<file path="src/rtl/mc_pkg.sv">
// Shared definitions for the multi-cycle MIPS control unit: FSM states,
// datapath select encodings, opcode/funct constants and the instruction decoder.
package mc_pkg;

    typedef enum logic [3:0] {
        S_FETCH, S_DECODE, S_EXEC_R, S_EXEC_I, S_MEM_ADDR,
        S_MEM_RD, S_MEM_WR, S_WB, S_BRANCH, S_JUMP
    } state_e;

    typedef enum logic [3:0] {
        I_ILL, I_ADD, I_SUB, I_ORI, I_LUI, I_LW, I_SW, I_BEQ,
        I_J, I_JAL, I_JR, I_MULT, I_DIV, I_MFHI, I_MFLO
    } instr_e;

    localparam logic [2:0] ALU_ADD    = 3'b000;
    localparam logic [2:0] ALU_SUB    = 3'b001;
    localparam logic [2:0] ALU_OR     = 3'b010;
    localparam logic [2:0] ALU_PASS_B = 3'b011;

    localparam logic [1:0] EXT_ZERO  = 2'b00;
    localparam logic [1:0] EXT_SIGN  = 2'b01;
    localparam logic [1:0] EXT_SHIFT = 2'b10;
    localparam logic [1:0] EXT_LUI   = 2'b11;

    localparam logic [1:0] PC_PLUS4  = 2'b00;
    localparam logic [1:0] PC_BRANCH = 2'b01;
    localparam logic [1:0] PC_JUMP   = 2'b10;
    localparam logic [1:0] PC_RS     = 2'b11;

    localparam logic [1:0] RD_RT  = 2'b00;
    localparam logic [1:0] RD_RD  = 2'b01;
    localparam logic [1:0] RD_R31 = 2'b10;

    localparam logic [2:0] WB_ALU = 3'b000;
    localparam logic [2:0] WB_DM  = 3'b001;
    localparam logic [2:0] WB_PC4 = 3'b010;
    localparam logic [2:0] WB_HI  = 3'b011;
    localparam logic [2:0] WB_LO  = 3'b100;

    localparam logic [5:0] OP_RTYPE = 6'b000000;
    localparam logic [5:0] OP_ORI   = 6'b001101;
    localparam logic [5:0] OP_LUI   = 6'b001111;
    localparam logic [5:0] OP_LW    = 6'b100011;
    localparam logic [5:0] OP_SW    = 6'b101011;
    localparam logic [5:0] OP_BEQ   = 6'b000100;
    localparam logic [5:0] OP_J     = 6'b000010;
    localparam logic [5:0] OP_JAL   = 6'b000011;

    localparam logic [5:0] FN_ADD  = 6'b100000;
    localparam logic [5:0] FN_SUB  = 6'b100010;
    localparam logic [5:0] FN_JR   = 6'b001000;
    localparam logic [5:0] FN_MULT = 6'b011000;
    localparam logic [5:0] FN_DIV  = 6'b011010;
    localparam logic [5:0] FN_MFHI = 6'b010000;
    localparam logic [5:0] FN_MFLO = 6'b010010;

    function automatic instr_e decode_instr(input logic [5:0] op, input logic [5:0] func);
        instr_e r;
        r = I_ILL;
        case (op)
            OP_RTYPE: begin
                case (func)
                    FN_ADD:  r = I_ADD;
                    FN_SUB:  r = I_SUB;
                    FN_JR:   r = I_JR;
                    FN_MULT: r = I_MULT;
                    FN_DIV:  r = I_DIV;
                    FN_MFHI: r = I_MFHI;
                    FN_MFLO: r = I_MFLO;
                    default: r = I_ILL;
                endcase
            end
            OP_ORI:  r = I_ORI;
            OP_LUI:  r = I_LUI;
            OP_LW:   r = I_LW;
            OP_SW:   r = I_SW;
            OP_BEQ:  r = I_BEQ;
            OP_J:    r = I_J;
            OP_JAL:  r = I_JAL;
            default: r = I_ILL;
        endcase
        return r;
    endfunction

endpackage

</file>
<file path="src/rtl/mc_mdu_tracker.sv">
// Busy tracker for the background multiply/divide unit: a down-counter
// loaded on each start pulse with the latency of the selected operation.
module mc_mdu_tracker #(
    parameter int MUL_LAT = 5,
    parameter int DIV_LAT = 10
) (
    input  logic clk,
    input  logic rst_n,
    input  logic start_i,
    input  logic mode_i,
    output logic busy_o
);
    localparam int MAX_LAT = (MUL_LAT > DIV_LAT) ? MUL_LAT : DIV_LAT;
    localparam int CW      = $clog2(MAX_LAT + 1);

    logic [CW-1:0] cnt_q, cnt_d;

    // The start cycle is the first of the LAT busy cycles, hence LAT-1.
    always_comb begin
        cnt_d = cnt_q;
        if (start_i)
            cnt_d = mode_i ? CW'(DIV_LAT - 1) : CW'(MUL_LAT - 1);
        else if (cnt_q != '0)
            cnt_d = cnt_q - CW'(1);
    end

    always_ff @(posedge clk or negedge rst_n) begin
        if (!rst_n) cnt_q <= '0;
        else        cnt_q <= cnt_d;
    end

    assign busy_o = (cnt_q != '0);

endmodule

</file>
<file path="src/rtl/mc_control.sv">
// Multi-cycle MIPS control FSM with imem/dmem ready handshakes.
// Define MC_CTRL_MDU_EN to decode mult/div/mfhi/mflo and track the MDU.
module mc_control
    import mc_pkg::*;
#(
    parameter int MUL_LAT = 5,
    parameter int DIV_LAT = 10
) (
    input  logic       clk,
    input  logic       rst_n,
    input  logic [5:0] op,
    input  logic [5:0] func,
    input  logic       zero,
    input  logic       imem_ready,
    input  logic       dmem_ready,
    output logic       imem_req,
    output logic       pc_we,
    output logic       ir_we,
    output logic [1:0] pc_src,
    output logic [2:0] alu_op,
    output logic       alu_srcb,
    output logic [1:0] ext_op,
    output logic       grf_we,
    output logic [1:0] reg_dst,
    output logic [2:0] wb_sel,
    output logic       dmem_re,
    output logic       dmem_we,
    output logic       mdu_start,
    output logic       mdu_mode,
    output logic       stall,
    output logic       illegal
);
    state_e     state_q;
    instr_e     instr_raw, instr;
    logic       mdu_op, mdu_busy;
    logic [2:0] wb_rsel;

    assign instr_raw = decode_instr(op, func);
    assign mdu_op    = instr_raw inside {I_MULT, I_DIV, I_MFHI, I_MFLO};

`ifdef MC_CTRL_MDU_EN
    assign instr     = instr_raw;
    assign stall     = (state_q == S_DECODE) && mdu_op && mdu_busy;
    assign mdu_start = (state_q == S_DECODE) && (instr inside {I_MULT, I_DIV}) && !mdu_busy;
    assign mdu_mode  = mdu_start && (instr == I_DIV);
    assign wb_rsel   = (instr == I_MFHI) ? WB_HI : (instr == I_MFLO) ? WB_LO : WB_ALU;

    mc_mdu_tracker #(
        .MUL_LAT (MUL_LAT),
        .DIV_LAT (DIV_LAT)
    ) u_mdu (
        .clk     (clk),
        .rst_n   (rst_n),
        .start_i (mdu_start),
        .mode_i  (mdu_mode),
        .busy_o  (mdu_busy)
    );
`else
    assign instr     = mdu_op ? I_ILL : instr_raw;
    assign mdu_busy  = 1'b0;
    assign stall     = 1'b0;
    assign mdu_start = 1'b0;
    assign mdu_mode  = 1'b0;
    assign wb_rsel   = WB_ALU;
`endif

    // The IR is held from DECODE onward, so later states re-read op/func.
    always_ff @(posedge clk or negedge rst_n) begin
        if (!rst_n) begin
            state_q <= S_FETCH;
        end else begin
            case (state_q)
                S_FETCH:  if (imem_ready) state_q <= S_DECODE;
                S_DECODE: begin
                    case (instr)
                        I_ADD, I_SUB:         state_q <= S_EXEC_R;
                        I_ORI, I_LUI:         state_q <= S_EXEC_I;
                        I_LW, I_SW:           state_q <= S_MEM_ADDR;
                        I_BEQ:                state_q <= S_BRANCH;
                        I_J, I_JAL, I_JR:     state_q <= S_JUMP;
                        I_MULT, I_DIV:        state_q <= mdu_busy ? S_DECODE : S_FETCH;
                        I_MFHI, I_MFLO:       state_q <= mdu_busy ? S_DECODE : S_WB;
                        default:              state_q <= S_FETCH;
                    endcase
                end
                S_EXEC_R, S_EXEC_I: state_q <= S_WB;
                S_MEM_ADDR: state_q <= (instr == I_LW) ? S_MEM_RD : S_MEM_WR;
                S_MEM_RD, S_MEM_WR: if (dmem_ready) state_q <= S_FETCH;
                default:  state_q <= S_FETCH;
            endcase
        end
    end

    always_comb begin
        imem_req = 1'b0;
        pc_we    = 1'b0;
        ir_we    = 1'b0;
        pc_src   = PC_PLUS4;
        alu_op   = ALU_ADD;
        alu_srcb = 1'b0;
        ext_op   = EXT_ZERO;
        grf_we   = 1'b0;
        reg_dst  = RD_RT;
        wb_sel   = WB_ALU;
        dmem_re  = 1'b0;
        dmem_we  = 1'b0;
        illegal  = 1'b0;
        case (state_q)
            S_FETCH: begin
                imem_req = 1'b1;
                pc_we    = imem_ready;
                ir_we    = imem_ready;
            end
            S_DECODE: illegal = (instr == I_ILL);
            S_EXEC_R: begin
                alu_op  = (instr == I_SUB) ? ALU_SUB : ALU_ADD;
                reg_dst = RD_RD;
            end
            S_EXEC_I: begin
                alu_srcb = 1'b1;
                alu_op   = (instr == I_LUI) ? ALU_PASS_B : ALU_OR;
                ext_op   = (instr == I_LUI) ? EXT_LUI : EXT_ZERO;
            end
            S_MEM_ADDR: begin
                alu_srcb = 1'b1;
                ext_op   = EXT_SIGN;
            end
            S_MEM_RD: begin
                dmem_re = 1'b1;
                grf_we  = dmem_ready;
                wb_sel  = WB_DM;
            end
            S_MEM_WR: dmem_we = 1'b1;
            S_WB: begin
                grf_we  = 1'b1;
                reg_dst = (instr inside {I_ADD, I_SUB, I_MFHI, I_MFLO}) ? RD_RD : RD_RT;
                wb_sel  = wb_rsel;
            end
            S_BRANCH: begin
                alu_op = ALU_SUB;
                pc_src = PC_BRANCH;
                pc_we  = zero;
            end
            S_JUMP: begin
                pc_we  = 1'b1;
                pc_src = (instr == I_JR) ? PC_RS : PC_JUMP;
                if (instr == I_JAL) begin
                    grf_we  = 1'b1;
                    reg_dst = RD_R31;
                    wb_sel  = WB_PC4;
                end
            end
            default: ;
        endcase
    end

endmodule

</file>
<file path="config.mk">
export PLATFORM = ihp-sg13g2
export DESIGN_NAME = mc_control
export DESIGN_NICKNAME = d
export VERILOG_FILES = /design/src/rtl/mc_pkg.sv /design/src/rtl/mc_mdu_tracker.sv /design/src/rtl/mc_control.sv
export SDC_FILE = /design/constraint.sdc
export NUM_CORES = 1
export LEC_CHECK = 0
export BUFFER_PORTS_ARGS = -buffer_cell sg13g2_buf_2
export CAP_MARGIN = 40
export CORE_AREA = 18 18 81 84
export CTS_CLUSTER_DIAMETER = 120
export CTS_CLUSTER_SIZE = 7
export DETAILED_ROUTE_END_ITERATION = 10
export DIE_AREA = 0 0 99 102
export PLACE_DENSITY = 0.68
export SLEW_MARGIN = 20
export SYNTH_ARGS = -nofsm -noshare
export SYNTH_HDL_FRONTEND = slang
export SYNTH_SLANG_ARGS = --single-unit
</file>
<file path="constraint.sdc">
create_clock -name clk -period 1.2 [get_ports clk]
set_input_delay 0.24 -clock clk [delete_from_list [all_inputs] [get_ports clk]]
set_output_delay 0.24 -clock clk [all_outputs]
set_load 0.05 [all_outputs]
</file>
# Word level (Yosys, flattened, before mapping)
# Cells that the tools add are included.
dict set report op_classes {
  add_sub_neg 0
  n_mul 0
  div 0
  n_lt_le_gt_ge 0
  n_eq_ne 41
  n_shift 0
  muxes 29
  n_bitwise 0
  reduce_logical 14
}
# op n
set ops {}
lappend ops {{$eq 4x4->1 const B} 11}
lappend ops {{$eq 4x3->1 const B} 8}
lappend ops {{$pmux 4 s8} 1}
lappend ops {{$pmux 4 s7} 1}
lappend ops {{$eq 6x5->1 const B} 4}
lappend ops {{$eq 6x6->1 const B} 4}
lappend ops {{$pmux 4 s6} 1}
lappend ops {{$pmux 4 s5} 1}
lappend ops {{$eq 6x4->1 const B} 3}
lappend ops {{$eq 4x2->1 const B} 4}
lappend ops {{$reduce_or 2->1} 7}
lappend ops {{$eq 6x2->1 const B} 2}
lappend ops {{$mux 4} 3}
lappend ops {{$pmux 2 s2} 3}
lappend ops {{$pmux 2 s3} 2}
lappend ops {{$mux 1} 11}
lappend ops {{$eq 4x1->1 const B} 2}
lappend ops {{$logic_not 4->1} 2}
lappend ops {{$mux 2} 4}
lappend ops {{$reduce_bool 4->1} 2}
lappend ops {{$eq 6x3->1 const B} 1}
lappend ops {{$logic_not 6->1} 1}
lappend ops {{$pmux 1 s3} 2}
lappend ops {{$ne 2x2->1 const B} 2}
lappend ops {{other kinds (2)} 2}
dict set report word_totals {
  register_bits 4
  latchBits 0
  ramBits 0
  rom_bits 0
  in_bits 17
  out_inout_bits 23
  word_cells 85
  memories 0
}

# Longest topological paths before layout
# Gate-level depths: netlist of the first run.
dict set report depth {
  word_depth 10
  depth_mapped 7
  ltp_nobuf 7
}

# Worst setup path after synthesis of the first run
# Ideal clock, no wire load.
dict set report synth_timing {
  path_type {in2out}
  from {in op[1]}
  to {out pc_src[0]}
  t_arrival_ns 1.472
  required_time_ns 0.960
  slack_ns -0.512
  cell_stages 7
  n_path_buf 0
  path_cell_list {nor4_2 nand2_1 nor3_2 a221oi_1 nor3_1 nor2_1 nor4_1}
}
dict set report synth_between {
  elab_chain_len 8
  elab_cells_between_ends 18
  cone_classes {eq/ne (12); mux (4); reduce/logical (2)}
}
# element line_no
set synth_rtl {}
lappend synth_rtl {{from (decl)} mc_control.sv:11} ;# input logic [5:0] op,
lappend synth_rtl {{$eq 6x2->1, or another cell as far along} mc_pkg.sv:60} ;# case (op)
lappend synth_rtl {{$pmux 4 s8 (*)} mc_pkg.sv:60}
lappend synth_rtl {{$eq 4x4->1} mc_control.sv:39} ;# assign mdu_op = instr_raw inside {I_MULT, I_DIV, I_MFHI, I_MFLO};
lappend synth_rtl {{$reduce_bool 4->1} mc_control.sv:39}
lappend synth_rtl {{$mux 4 (*)} mc_control.sv:59} ;# assign instr = mdu_op ? I_ILL : instr_raw;
lappend synth_rtl {{$eq 4x4->1 (*)} mc_control.sv:146} ;# pc_src = (instr == I_JR) ? PC_RS : PC_JUMP;
lappend synth_rtl {{$mux 1 (*)} mc_control.sv:146}
lappend synth_rtl {{$pmux 2 s2 (*)} mc_control.sv:108} ;# case (state_q)
lappend synth_rtl {{to (decl)} mc_control.sv:19} ;# output logic [1:0] pc_src,
# Mark *: on every way between the ends. The rest lies on a longest branch, timed or not.

# Worst setup path after layout of the first run
dict set report layout_timing {
  from {in func[0]}
  to {out pc_src[0]}
}
dict set report layout_between {
  elab_chain_len 9
  elab_cells_between_ends 18
  cone_classes {eq/ne (12); mux (5); reduce/logical (1)}
}
# element line_no
set layout_rtl {}
lappend layout_rtl {{from (decl)} mc_control.sv:12} ;# input logic [5:0] func,
lappend layout_rtl {{$eq 6x5->1, or another cell as far along} mc_pkg.sv:62} ;# case (func)
lappend layout_rtl {{$pmux 4 s7 (*)} mc_pkg.sv:62}
lappend layout_rtl {{$pmux 4 s8 (*)} mc_pkg.sv:60}
lappend layout_rtl {{$eq 4x4->1} mc_control.sv:39}
lappend layout_rtl {{$reduce_bool 4->1} mc_control.sv:39}
lappend layout_rtl {{$mux 4 (*)} mc_control.sv:59}
lappend layout_rtl {{$eq 4x4->1 (*)} mc_control.sv:146}
lappend layout_rtl {{$mux 1 (*)} mc_control.sv:146}
lappend layout_rtl {{$pmux 2 s2 (*)} mc_control.sv:108}
# Marks and branches as above.

==> flow_metrics.env, run 1 <==
export IMPL_hold_viol=0
export IMPL_first_global_vias=1124
export IMPL_multi_input_area_sq_mm=0.00110
export IMPL_n_tap_cell=0
export IMPL_synth_comb_area_leader="simple AND/OR/NAND/NOR gates"
export IMPL_antenna_cells=0
export IMPL_slew_headroom_pct=91.8
export IMPL_arrival_ns=1.35
export IMPL_leakagePower_nw=111
export IMPL_instances_no_fill=217
export IMPL_setup_viol=11
export IMPL_synth_xor_area_share_pct=2.15
export IMPL_final_nets=235
export IMPL_finalCritPeriodShare_pct=133
export IMPL_syn_to_final_growth_pct=86.4
export IMPL_top_register="state_q"
export IMPL_drv_cap=0
export IMPL_clock_root_buffer="buf_2"
export IMPL_slowest_delay_ns=0.18
export IMPL_hp_class="input pin to asynchronous set/reset pin"
export IMPL_r2r_start="state_q[2]"
export IMPL_criticalPathCategory="input pin to primary output"
export IMPL_fin_area_sq_mm=0.00252
export IMPL_worstPathRequired_ns=0.96
export IMPL_grt_overflow=0
export IMPL_dpl_hpwl_um=3630
export IMPL_first_pass_iters=4
export IMPL_final_common_cell="buf_1"
export IMPL_vias=1194
export IMPL_wl_per_cell_um=21.5
export IMPL_fin_crit_ns=1.59
export IMPL_fillers=238
export IMPL_hold_buffers=0
export IMPL_peakVddDrop_mv=3.26
export IMPL_postPlaceCellArea_sq_mm=0.00197
export IMPL_tightest_slew_ns=0.204
export IMPL_die_x_um=99
export IMPL_antenna_found_initial=0
export IMPL_routed_top_layer="Metal4"
export IMPL_timing_rr_end="state_q[0]"
export IMPL_outcome="finished, violations left"
export IMPL_grt_pass1_wl_um=6960
export IMPL_dr_wl_metal4_um=369
export IMPL_die_area_sq_mm=0.0101
export IMPL_synth_area_mux_share_pct=0
export IMPL_insertion_delay_ns=0.14
export IMPL_placement_io_buffers=34
export IMPL_antenna_left=0
export IMPL_detail_route_vias_per_cell=5.50
export IMPL_cts_tree="built"
export IMPL_final_cell_mix="52 x buf_1, 26 x buf_2, 14 x buf_8"
export IMPL_critPathBufInv=3
export IMPL_final_setup_worst_slack_ns=-0.392
export IMPL_rr_worst_depth=6
export IMPL_htreeDepth=1
export IMPL_seq_area_frac_synth_pct=14.5
export IMPL_regToRegSetupSlack_ns=0.17
export IMPL_synth_area_per_cell_sq_um=10.6
export IMPL_maxSlewViolCount=0
export IMPL_globalplace_congestion=0.539
export IMPL_grt_max_degree=9
export IMPL_grt_use_total_pct=6.08
export IMPL_synth_warnings=1
export IMPL_finalClockSkew_ns=0.00634
export IMPL_path_cells="buf_2, nor4_2, nand2_2, nor3_2, a221oi_1, buf_1, nor3_2, nor2_2, nor4_2, buf_8"
export IMPL_clk_path_buf_depth=2
export IMPL_placedCellCount=196
export IMPL_clk_pin_slew_ns=0.04
export IMPL_drv_fanout=0
export IMPL_drive_above_1_share_pct=38.7
export IMPL_drt_iter0_drc=77
export IMPL_seq_area_sq_um=203
export IMPL_synth_seq_cells=4
export IMPL_start_util_pct=33.7
export IMPL_postRouteWirelength_um=4660
export IMPL_synth_compound_area_share_pct=17.9
export IMPL_clock_fmax_mhz=628
export IMPL_rsz0062_at_grt="yes"
export IMPL_power_density_mw_per_mm2=617
export IMPL_core_area_sq_mm=0.00401
export IMPL_drt_metal2_wl_um=2580
export IMPL_crit_fanout=2
export IMPL_largest_reg_flops=4
export IMPL_num_rows=17
export IMPL_pin_count=40
export IMPL_reg_largest_list="state_q x4"
export IMPL_synthCells=127
export IMPL_failed_checks="setup timing"
export IMPL_ys_flop_type="dfrbpq_1"
export IMPL_wl_metal3_um=1710
export IMPL_die_h_um=102
export IMPL_crit_slowest_cell="nor4_2"
export IMPL_start_kind="input pin"
export IMPL_pre_cts_slack_ns=-0.426
export IMPL_cts_buffers=3
export IMPL_crit_family="simple AND/OR/NAND/NOR gates"
export IMPL_yosys_area_share_simple_pct=54.3
export IMPL_yosysUniqueCellTypes=30
export IMPL_clkSinkCount=4
export IMPL_syn_area_sq_mm=0.00135
export IMPL_end_kind="primary output"
export IMPL_drc=0
## cell type report
class | instances | area share (%)
Inverter | 9 | 2.52
Tie cell | 5 | 1.44
Clock buffer | 4 | 1.37
Timing Repair Buffer | 93 | 42.7
Multi-Input combinational cell | 102 | 43.9
Sequential cell | 4 | 8.07
## synth_stat cells, types with 2 or more instances
master / n / area, sq um
nor2_1: 16 / 116
a21oi_1: 9 / 81.6
buf_1: 9 / 65.3
inv_1: 9 / 49.0
nor2b_1: 9 / 81.6
o21ai_1: 8 / 72.6
nand2_1: 7 / 50.8
and2_1: 6 / 54.4
nand2b_1: 6 / 54.4
nor3_1: 6 / 54.4
dfrbpq_1: 4 / 196
or2_1: 4 / 36.3
a22oi_1: 3 / 32.5
and3_1: 3 / 38.1
nand3_1: 3 / 27.2
nand3b_1: 3 / 38.1
nor4_1: 3 / 32.7
a21o_1: 2 / 25.4
a221oi_1: 2 / 29.0
buf_4: 2 / 29.0
nand4_1: 2 / 21.8
nor3_2: 2 / 32.7
nor4_2: 2 / 43.5
## stage by stage
step           power [W]  util, %  hold slack (ns)  setup TNS (ns)
2_1_floorplan   0.000957        -            0.321          -0.733
3_3_place_gp     0.00119     49.1            0.437           -1.92
3_5_place_dp     0.00121     49.1            0.441           -2.16
4_1_cts          0.00142     57.9            0.295           -1.49
5_1_grt          0.00166     62.8            0.287           -2.92
6_report         0.00155     62.8            0.295           -1.80
## cells by family after synthesis
family | Yosys count
and+or+nand+nor | 76
DFF | 4
other | 1
AOI/OAI and AO/OA | 24
xor gates and xnor gates | 2
buffers and inverters | 20
## how the worst max path moves through the flow
stage / from / end / cells past startpoint
3_5_place_dp: op[1] / reg_dst[0] / 9
2_1_floorplan: op[1] / pc_src[0] / 7
6_report: func[0] / pc_src[0] / 10
3_3_place_gp: op[1] / reg_dst[0] / 9
5_1_grt: op[0] / illegal / 10
4_1_cts: op[5] / reg_dst[0] / 9
## routing by layer
metal	global-route usage [%]	vias up
Metal1	-	612
Metal2	16.7	521
Metal3	8.18	61
Metal4	0.376	0
Metal5	0	-
## repair_timing
item | CTS | global route
setup endpoints to repair | 14 | 15
pin swaps | 15 | 16
gates resized for setup | 34 | 19
setup buffers | 8 | 13
## report_power, final
part | internal [W] | switching, W
clock network | 0.0000581 | 0.0000348
logic | 0.000509 | 0.000618
registers | 0.000259 | 0.0000733
Note: power is estimated with default switching activity, not from simulation.
==> run 2: changes to the inputs <==
ABC_AREA = 1   (was default)
PLACE_DENSITY = 0.66   (was 0.68)
==> flow_metrics.env, run 2 <==
export IMPL_outcome="finished, violations left"
export IMPL_failed_checks="setup timing"
export IMPL_grt_use_total_pct=5.01
export IMPL_clock_root_buffer="buf_2"
export IMPL_first_pass_iters=4
export IMPL_n_tap_cell=0
export IMPL_postLayoutCoreUtil_pct=57.6
export IMPL_rsz0062_at_grt="yes"
export IMPL_insertion_delay_ns=0.14
export IMPL_final_nets=228
export IMPL_hold_ws_ns=0.296
export IMPL_pin_count=40
export IMPL_clk_pin_slew_ns=0.03
export IMPL_hold_buffers=0
export IMPL_synth_top_area_share_pct=15.5
export IMPL_synth_top_cells_by_area="dfrbpq_1 16%, nand2_1 12%, nor2_1 10%, inv_1 9.5%, nand2_2 8.6%"
export IMPL_synth_seq_cells=4
export IMPL_globalplace_congestion=0.506
export IMPL_die_x_um=99
export IMPL_timing_rr_end="state_q[1]"
export IMPL_start_util_pct=31.4
export IMPL_leakagePower_nw=125
export IMPL_rr_worst_depth=8
export IMPL_antenna_left=0
export IMPL_drt_metal2_wl_um=2450
export IMPL_pre_cts_slack_ns=-0.309
export IMPL_finalClockSkew_ns=0.00372
export IMPL_hold_viol=0
export IMPL_grt_pass1_wl_um=5790
export IMPL_synth_warnings=1
export IMPL_synthCells=130
export IMPL_start_kind="input pin"
export IMPL_peakVddDrop_mv=3.35
export IMPL_die_h_um=102
export IMPL_drc=0
export IMPL_final_setup_worst_slack_ns=-0.311
export IMPL_slew_headroom_pct=92.2
export IMPL_final_common_cell="buf_1"
export IMPL_end_kind="primary output"
export IMPL_arrival_ns=1.27
export IMPL_dpl_hpwl_um=3060
export IMPL_worstPathRequired_ns=0.96
export IMPL_final_cell_mix="41 x buf_1, 26 x buf_2, 18 x nand2_2"
export IMPL_synth_top_cell_by_area="dfrbpq_1"
export IMPL_yosysUniqueCellTypes=24
export IMPL_fillers=236
export IMPL_hp_class="input pin to asynchronous set/reset pin"
export IMPL_fin_area_sq_mm=0.00231
export IMPL_postRouteWirelength_um=4000
export IMPL_syn_area_sq_mm=0.00126
export IMPL_synth_most_common_cell="inv_1"
export IMPL_syn_to_final_growth_pct=83.0
export IMPL_drv_cap=0
export IMPL_vias=1065
export IMPL_placement_io_buffers=34
export IMPL_tightest_slew_ns=0.196
export IMPL_num_rows=17
export IMPL_htreeDepth=1
export IMPL_antenna_cells=0
export IMPL_regToRegSetupSlack_ns=0.05
export IMPL_clk_path_buf_depth=2
export IMPL_wl_metal3_um=1410
export IMPL_cts_buffers=3
export IMPL_cts_tree="built"
export IMPL_r2r_start="state_q[1]"
export IMPL_first_global_vias=983
export IMPL_top_register="state_q"
export IMPL_antenna_found_initial=0
export IMPL_ys_flop_type="dfrbpq_1"
export IMPL_finalCritPeriodShare_pct=126
export IMPL_die_area_sq_mm=0.0101
export IMPL_largest_reg_flops=4
export IMPL_maxSlewViolCount=0
export IMPL_grt_overflow=0
export IMPL_dr_wl_metal4_um=145
export IMPL_fin_crit_ns=1.51
export IMPL_drt_iter0_drc=85
export IMPL_grt_max_degree=7
export IMPL_postPlaceCellArea_sq_mm=0.00186
export IMPL_criticalPathCategory="input pin to primary output"
export IMPL_power_density_mw_per_mm2=647
export IMPL_synth_area_per_cell_sq_um=9.70
export IMPL_synth_commonest_cells="22 x inv_1, 20 x nand2_1, 18 x nor2_1"
export IMPL_seq_area_frac_synth_pct=15.5
export IMPL_clock_fmax_mhz=662
export IMPL_wl_per_cell_um=19.1
export IMPL_detail_route_vias_per_cell=5.07
export IMPL_crit_fanout=4
export IMPL_drive_above_1_share_pct=48.6
export IMPL_clkSinkCount=4
export IMPL_core_area_sq_mm=0.00401
export IMPL_drv_fanout=0
export IMPL_reg_largest_list="state_q x4"
export IMPL_setup_viol=6
run 2: cell count changes after synthesis, moves of 7 or more:
cell     change
inv_1       +13
nand2_1     +13
nor2b_1      -7
nand2_2     +10
run 2: cell type report:
type	instances	area (sq um)	area share, %
sequential	4	203	8.81
tie	5	36.3	1.57
clock buffer	4	34.5	1.49
inverter	22	143	6.21
timing repair buffer	79	862	37.3
multi-input combinational	96	1030	44.6
run 2: routing by layer:
layer   share of wire (%)  track usage (%)  up-vias
Metal5              0.075                0        -
Metal4                3.6                0        2
Metal3                 35             6.84       38
Metal2                 61             13.9      465
Metal1                  -                -      560
run 2: worst max-delay path by stage:
stage               start          to  slack, ns  cells after the start
finish              op[4]  reg_dst[0]      -0.31                     11
CTS                 op[4]  reg_dst[0]      -0.29                     11
detailed placement  op[4]     illegal      -0.31                     13
global placement    op[4]     illegal      -0.27                     12
global route        op[4]  reg_dst[0]      -0.39                     11
floorplan           op[4]  reg_dst[0]      -0.27                      9
run 2: timing repair:
action                     in CTS  in global routing
setup buffers                   4                 10
setup endpoints to repair      12                 19
resized for setup              23                 31
pin swaps                       4                 12
run 2: logic make-up (layout without fill, tap and decap cells):
kind of cell / after synthesis / after routing / synth area share [%]
AND/OR/NAND/NOR: 84 / 84 / 60.4
buffers and inverters: 29 / 105 / 13.5
AO/OA/AOI/OAI: 10 / 10 / 7.63
flip-flops: 4 / 4 / 15.5
XOR/XNOR: 2 / 2 / 2.30
other: 1 / 5 / 0.576
run 2: power breakdown:
group	total (W)	switching (W)	internal, W
Clock	0.0000944	0.0000362	0.0000581
Combinational	0.00108	0.000666	0.000418
Sequential	0.000314	0.0000474	0.000267
run 2: critical path: stages:
cell and delay, ns:
buf_16 0.06, nor2_2 0.08, nand2_2 0.07, nor2b_2 0.08, nand3_1 0.12, nor2b_2 0.12, nand2_2 0.05, xnor2_1 0.10
nand2_2 0.07, o21ai_1 0.12, buf_4 0.17
run 2: per-stage QoR:
| stage | setup TNS [ns] | total power, W | instances |
|---|---|---|---|
| 2_1_floorplan | -0.930 | 0.000882 | 134 |
| 3_3_place_gp | -1.44 | 0.00114 | 194 |
| 3_5_place_dp | -1.81 | 0.00115 | 194 |
| 4_1_cts | -1.14 | 0.00134 | 201 |
| 5_1_grt | -1.80 | 0.00159 | 210 |
| 6_report | -1.14 | 0.00149 | 210 |
==> run 3: changes to the inputs <==
CELL_PAD_IN_SITES_DETAIL_PLACEMENT = 0   (was default)
CELL_PAD_IN_SITES_GLOBAL_PLACEMENT = 1   (was default)
CORE_AREA = default   (was 18 18 81 84)
CORE_UTILIZATION = 29   (was default)
DIE_AREA = default   (was 0 0 99 102)
PLACE_DENSITY = 0.82   (was 0.66)
REMOVE_ABC_BUFFERS = 1   (was default)
==> flow_metrics.env, run 3 (synthesis gave the netlist of run 2 again) <==
export IMPL_outcome="finished, violations left"
export IMPL_failed_checks="setup timing"
export IMPL_drv_cap=0
export IMPL_detail_route_vias_per_cell=4.97
export IMPL_final_nets=234
export IMPL_clock_fmax_mhz=655
export IMPL_grt_max_degree=8
export IMPL_p_total_w=0.00147
export IMPL_timing_rr_end="state_q[1]"
export IMPL_htreeDepth=1
export IMPL_rsz0062_at_grt="yes"
export IMPL_drive_above_1_share_pct=41.9
export IMPL_pin_count=40
export IMPL_arrival_ns=1.29
export IMPL_leakagePower_nw=138
export IMPL_rr_worst_depth=10
export IMPL_regToRegSetupSlack_ns=-0.01
export IMPL_hp_class="input pin to asynchronous set/reset pin"
export IMPL_setup_viol=8
export IMPL_peakVddDrop_mv=1.54
export IMPL_core_area_sq_mm=0.00419
export IMPL_final_common_cell="buf_1"
export IMPL_reg_largest_list="state_q x4"
export IMPL_end_kind="primary output"
export IMPL_insertion_delay_ns=0.13
export IMPL_top_register="state_q"
export IMPL_clkSinkCount=4
export IMPL_antenna_found_initial=0
export IMPL_finalCritPeriodShare_pct=127
export IMPL_power_density_mw_per_mm2=622
export IMPL_maxSlewViolCount=0
export IMPL_hold_viol=0
export IMPL_postLayoutCoreUtil_pct=56.2
export IMPL_drc=0
export IMPL_num_rows=17
export IMPL_globalplace_congestion=0.543
export IMPL_drt_iter0_drc=69
export IMPL_fin_setup_tns_ns=-1.32
export IMPL_first_pass_iters=4
export IMPL_antenna_left=0
export IMPL_cts_tree="built"
export IMPL_die_area_sq_mm=0.0102
export IMPL_die_h_um=101
export IMPL_die_x_um=101
export IMPL_clk_pin_slew_ns=0.03
export IMPL_placement_io_buffers=34
export IMPL_dr_wl_metal4_um=176
export IMPL_grt_pass1_wl_um=6370
export IMPL_drt_metal2_wl_um=2340
export IMPL_crit_fanout=3
export IMPL_largest_reg_flops=4
export IMPL_n_tap_cell=0
export IMPL_slew_headroom_pct=92.7
export IMPL_syn_to_final_growth_pct=86.9
export IMPL_wl_per_cell_um=19.1
export IMPL_worstPathRequired_ns=0.96
export IMPL_finalClockSkew_ns=0.00584
export IMPL_clk_path_buf_depth=2
export IMPL_vias=1069
export IMPL_drv_fanout=0
export IMPL_pre_cts_slack_ns=-0.303
export IMPL_criticalPathCategory="input pin to primary output"
export IMPL_first_global_vias=1048
export IMPL_placedCellCount=199
export IMPL_final_cell_mix="44 x buf_1, 24 x buf_2, 18 x inv_1"
export IMPL_grt_overflow=0
export IMPL_start_kind="input pin"
export IMPL_antenna_cells=0
export IMPL_r2r_start="state_q[0]"
export IMPL_grt_use_total_pct=5.42
export IMPL_routed_top_layer="Metal4"
export IMPL_dpl_hpwl_um=3030
export IMPL_start_util_pct=30.1
export IMPL_fin_crit_ns=1.53
export IMPL_final_setup_worst_slack_ns=-0.327
export IMPL_hold_buffers=0
export IMPL_clock_root_buffer="buf_2"
export IMPL_postRouteWirelength_um=4120
export IMPL_tightest_slew_ns=0.184
export IMPL_cts_buffers=3
export IMPL_wl_metal3_um=1600
export IMPL_instances_no_fill=215
==> run 3: cell types whose count changed in the layout (fill, tap and decap cells not counted), sizes merged <==
| cell | change |
|---|---|
| buf | +5 |
==> run 3: layer usage <==
| layer | track usage [%] | vias up |
|---|---|---|
| Metal1 | - | 569 |
| Metal2 | 15.7 | 463 |
| Metal3 | 7.19 | 37 |
| Metal4 | 0 | 0 |
| Metal5 | 0 | - |
==> run 3: worst max-delay path: stages <==
cell	delay, ns
buf_16	0.06
nor2_2	0.07
buf_2	0.09
nand2_2	0.08
nor2_2	0.09
nand2_2	0.07
nand2_1	0.06
nor2b_2	0.04
nand2_2	0.04
xnor2_1	0.09
nand2_2	0.07
o21ai_1	0.12
buf_4	0.16
==> run 3: repair_timing <==
item / 4_1_cts / 5_1_grt
setup buffers: 12 / 7
pin swaps: 8 / 15
gates resized for setup: 30 / 33
setup endpoints to repair: 14 / 19
endpoints found under the hold margin: 0 / 0
==> run 3: per-stage QoR <==
stage | hold slack (ns) | instance area, sq um
3_5_place_dp | 0.370 | 1830
5_1_grt | 0.301 | 2360
6_report | 0.303 | 2360
2_1_floorplan | 0.325 | 1240
3_3_place_gp | 0.365 | 1830
4_1_cts | 0.301 | 2160
==> run 3: cell type report <==
cell class,instances,area [sq um]
clock buffer,3,27.2
fill,234,1840
inverter,22,127
multi-input combinational,96,996
sequential,4,200
tie,5,36.3
timing repair buffer,85,971
==> run 3: report_power, final <==
part	total (W)	switching [W]	internal, W
sequential	0.000290	0.0000270	0.000263
clock	0.0000810	0.0000322	0.0000487
combinational	0.00109	0.000662	0.000432
==> run 3: worst max-delay path by stage <==
stage	from	to
after global placement	op[4]	illegal
after detailed placement	op[2]	illegal
after CTS	op[4]	reg_dst[0]
after floorplan	state_q[0]	grf_we
final	op[5]	reg_dst[0]
after global routing	op[5]	reg_dst[0]
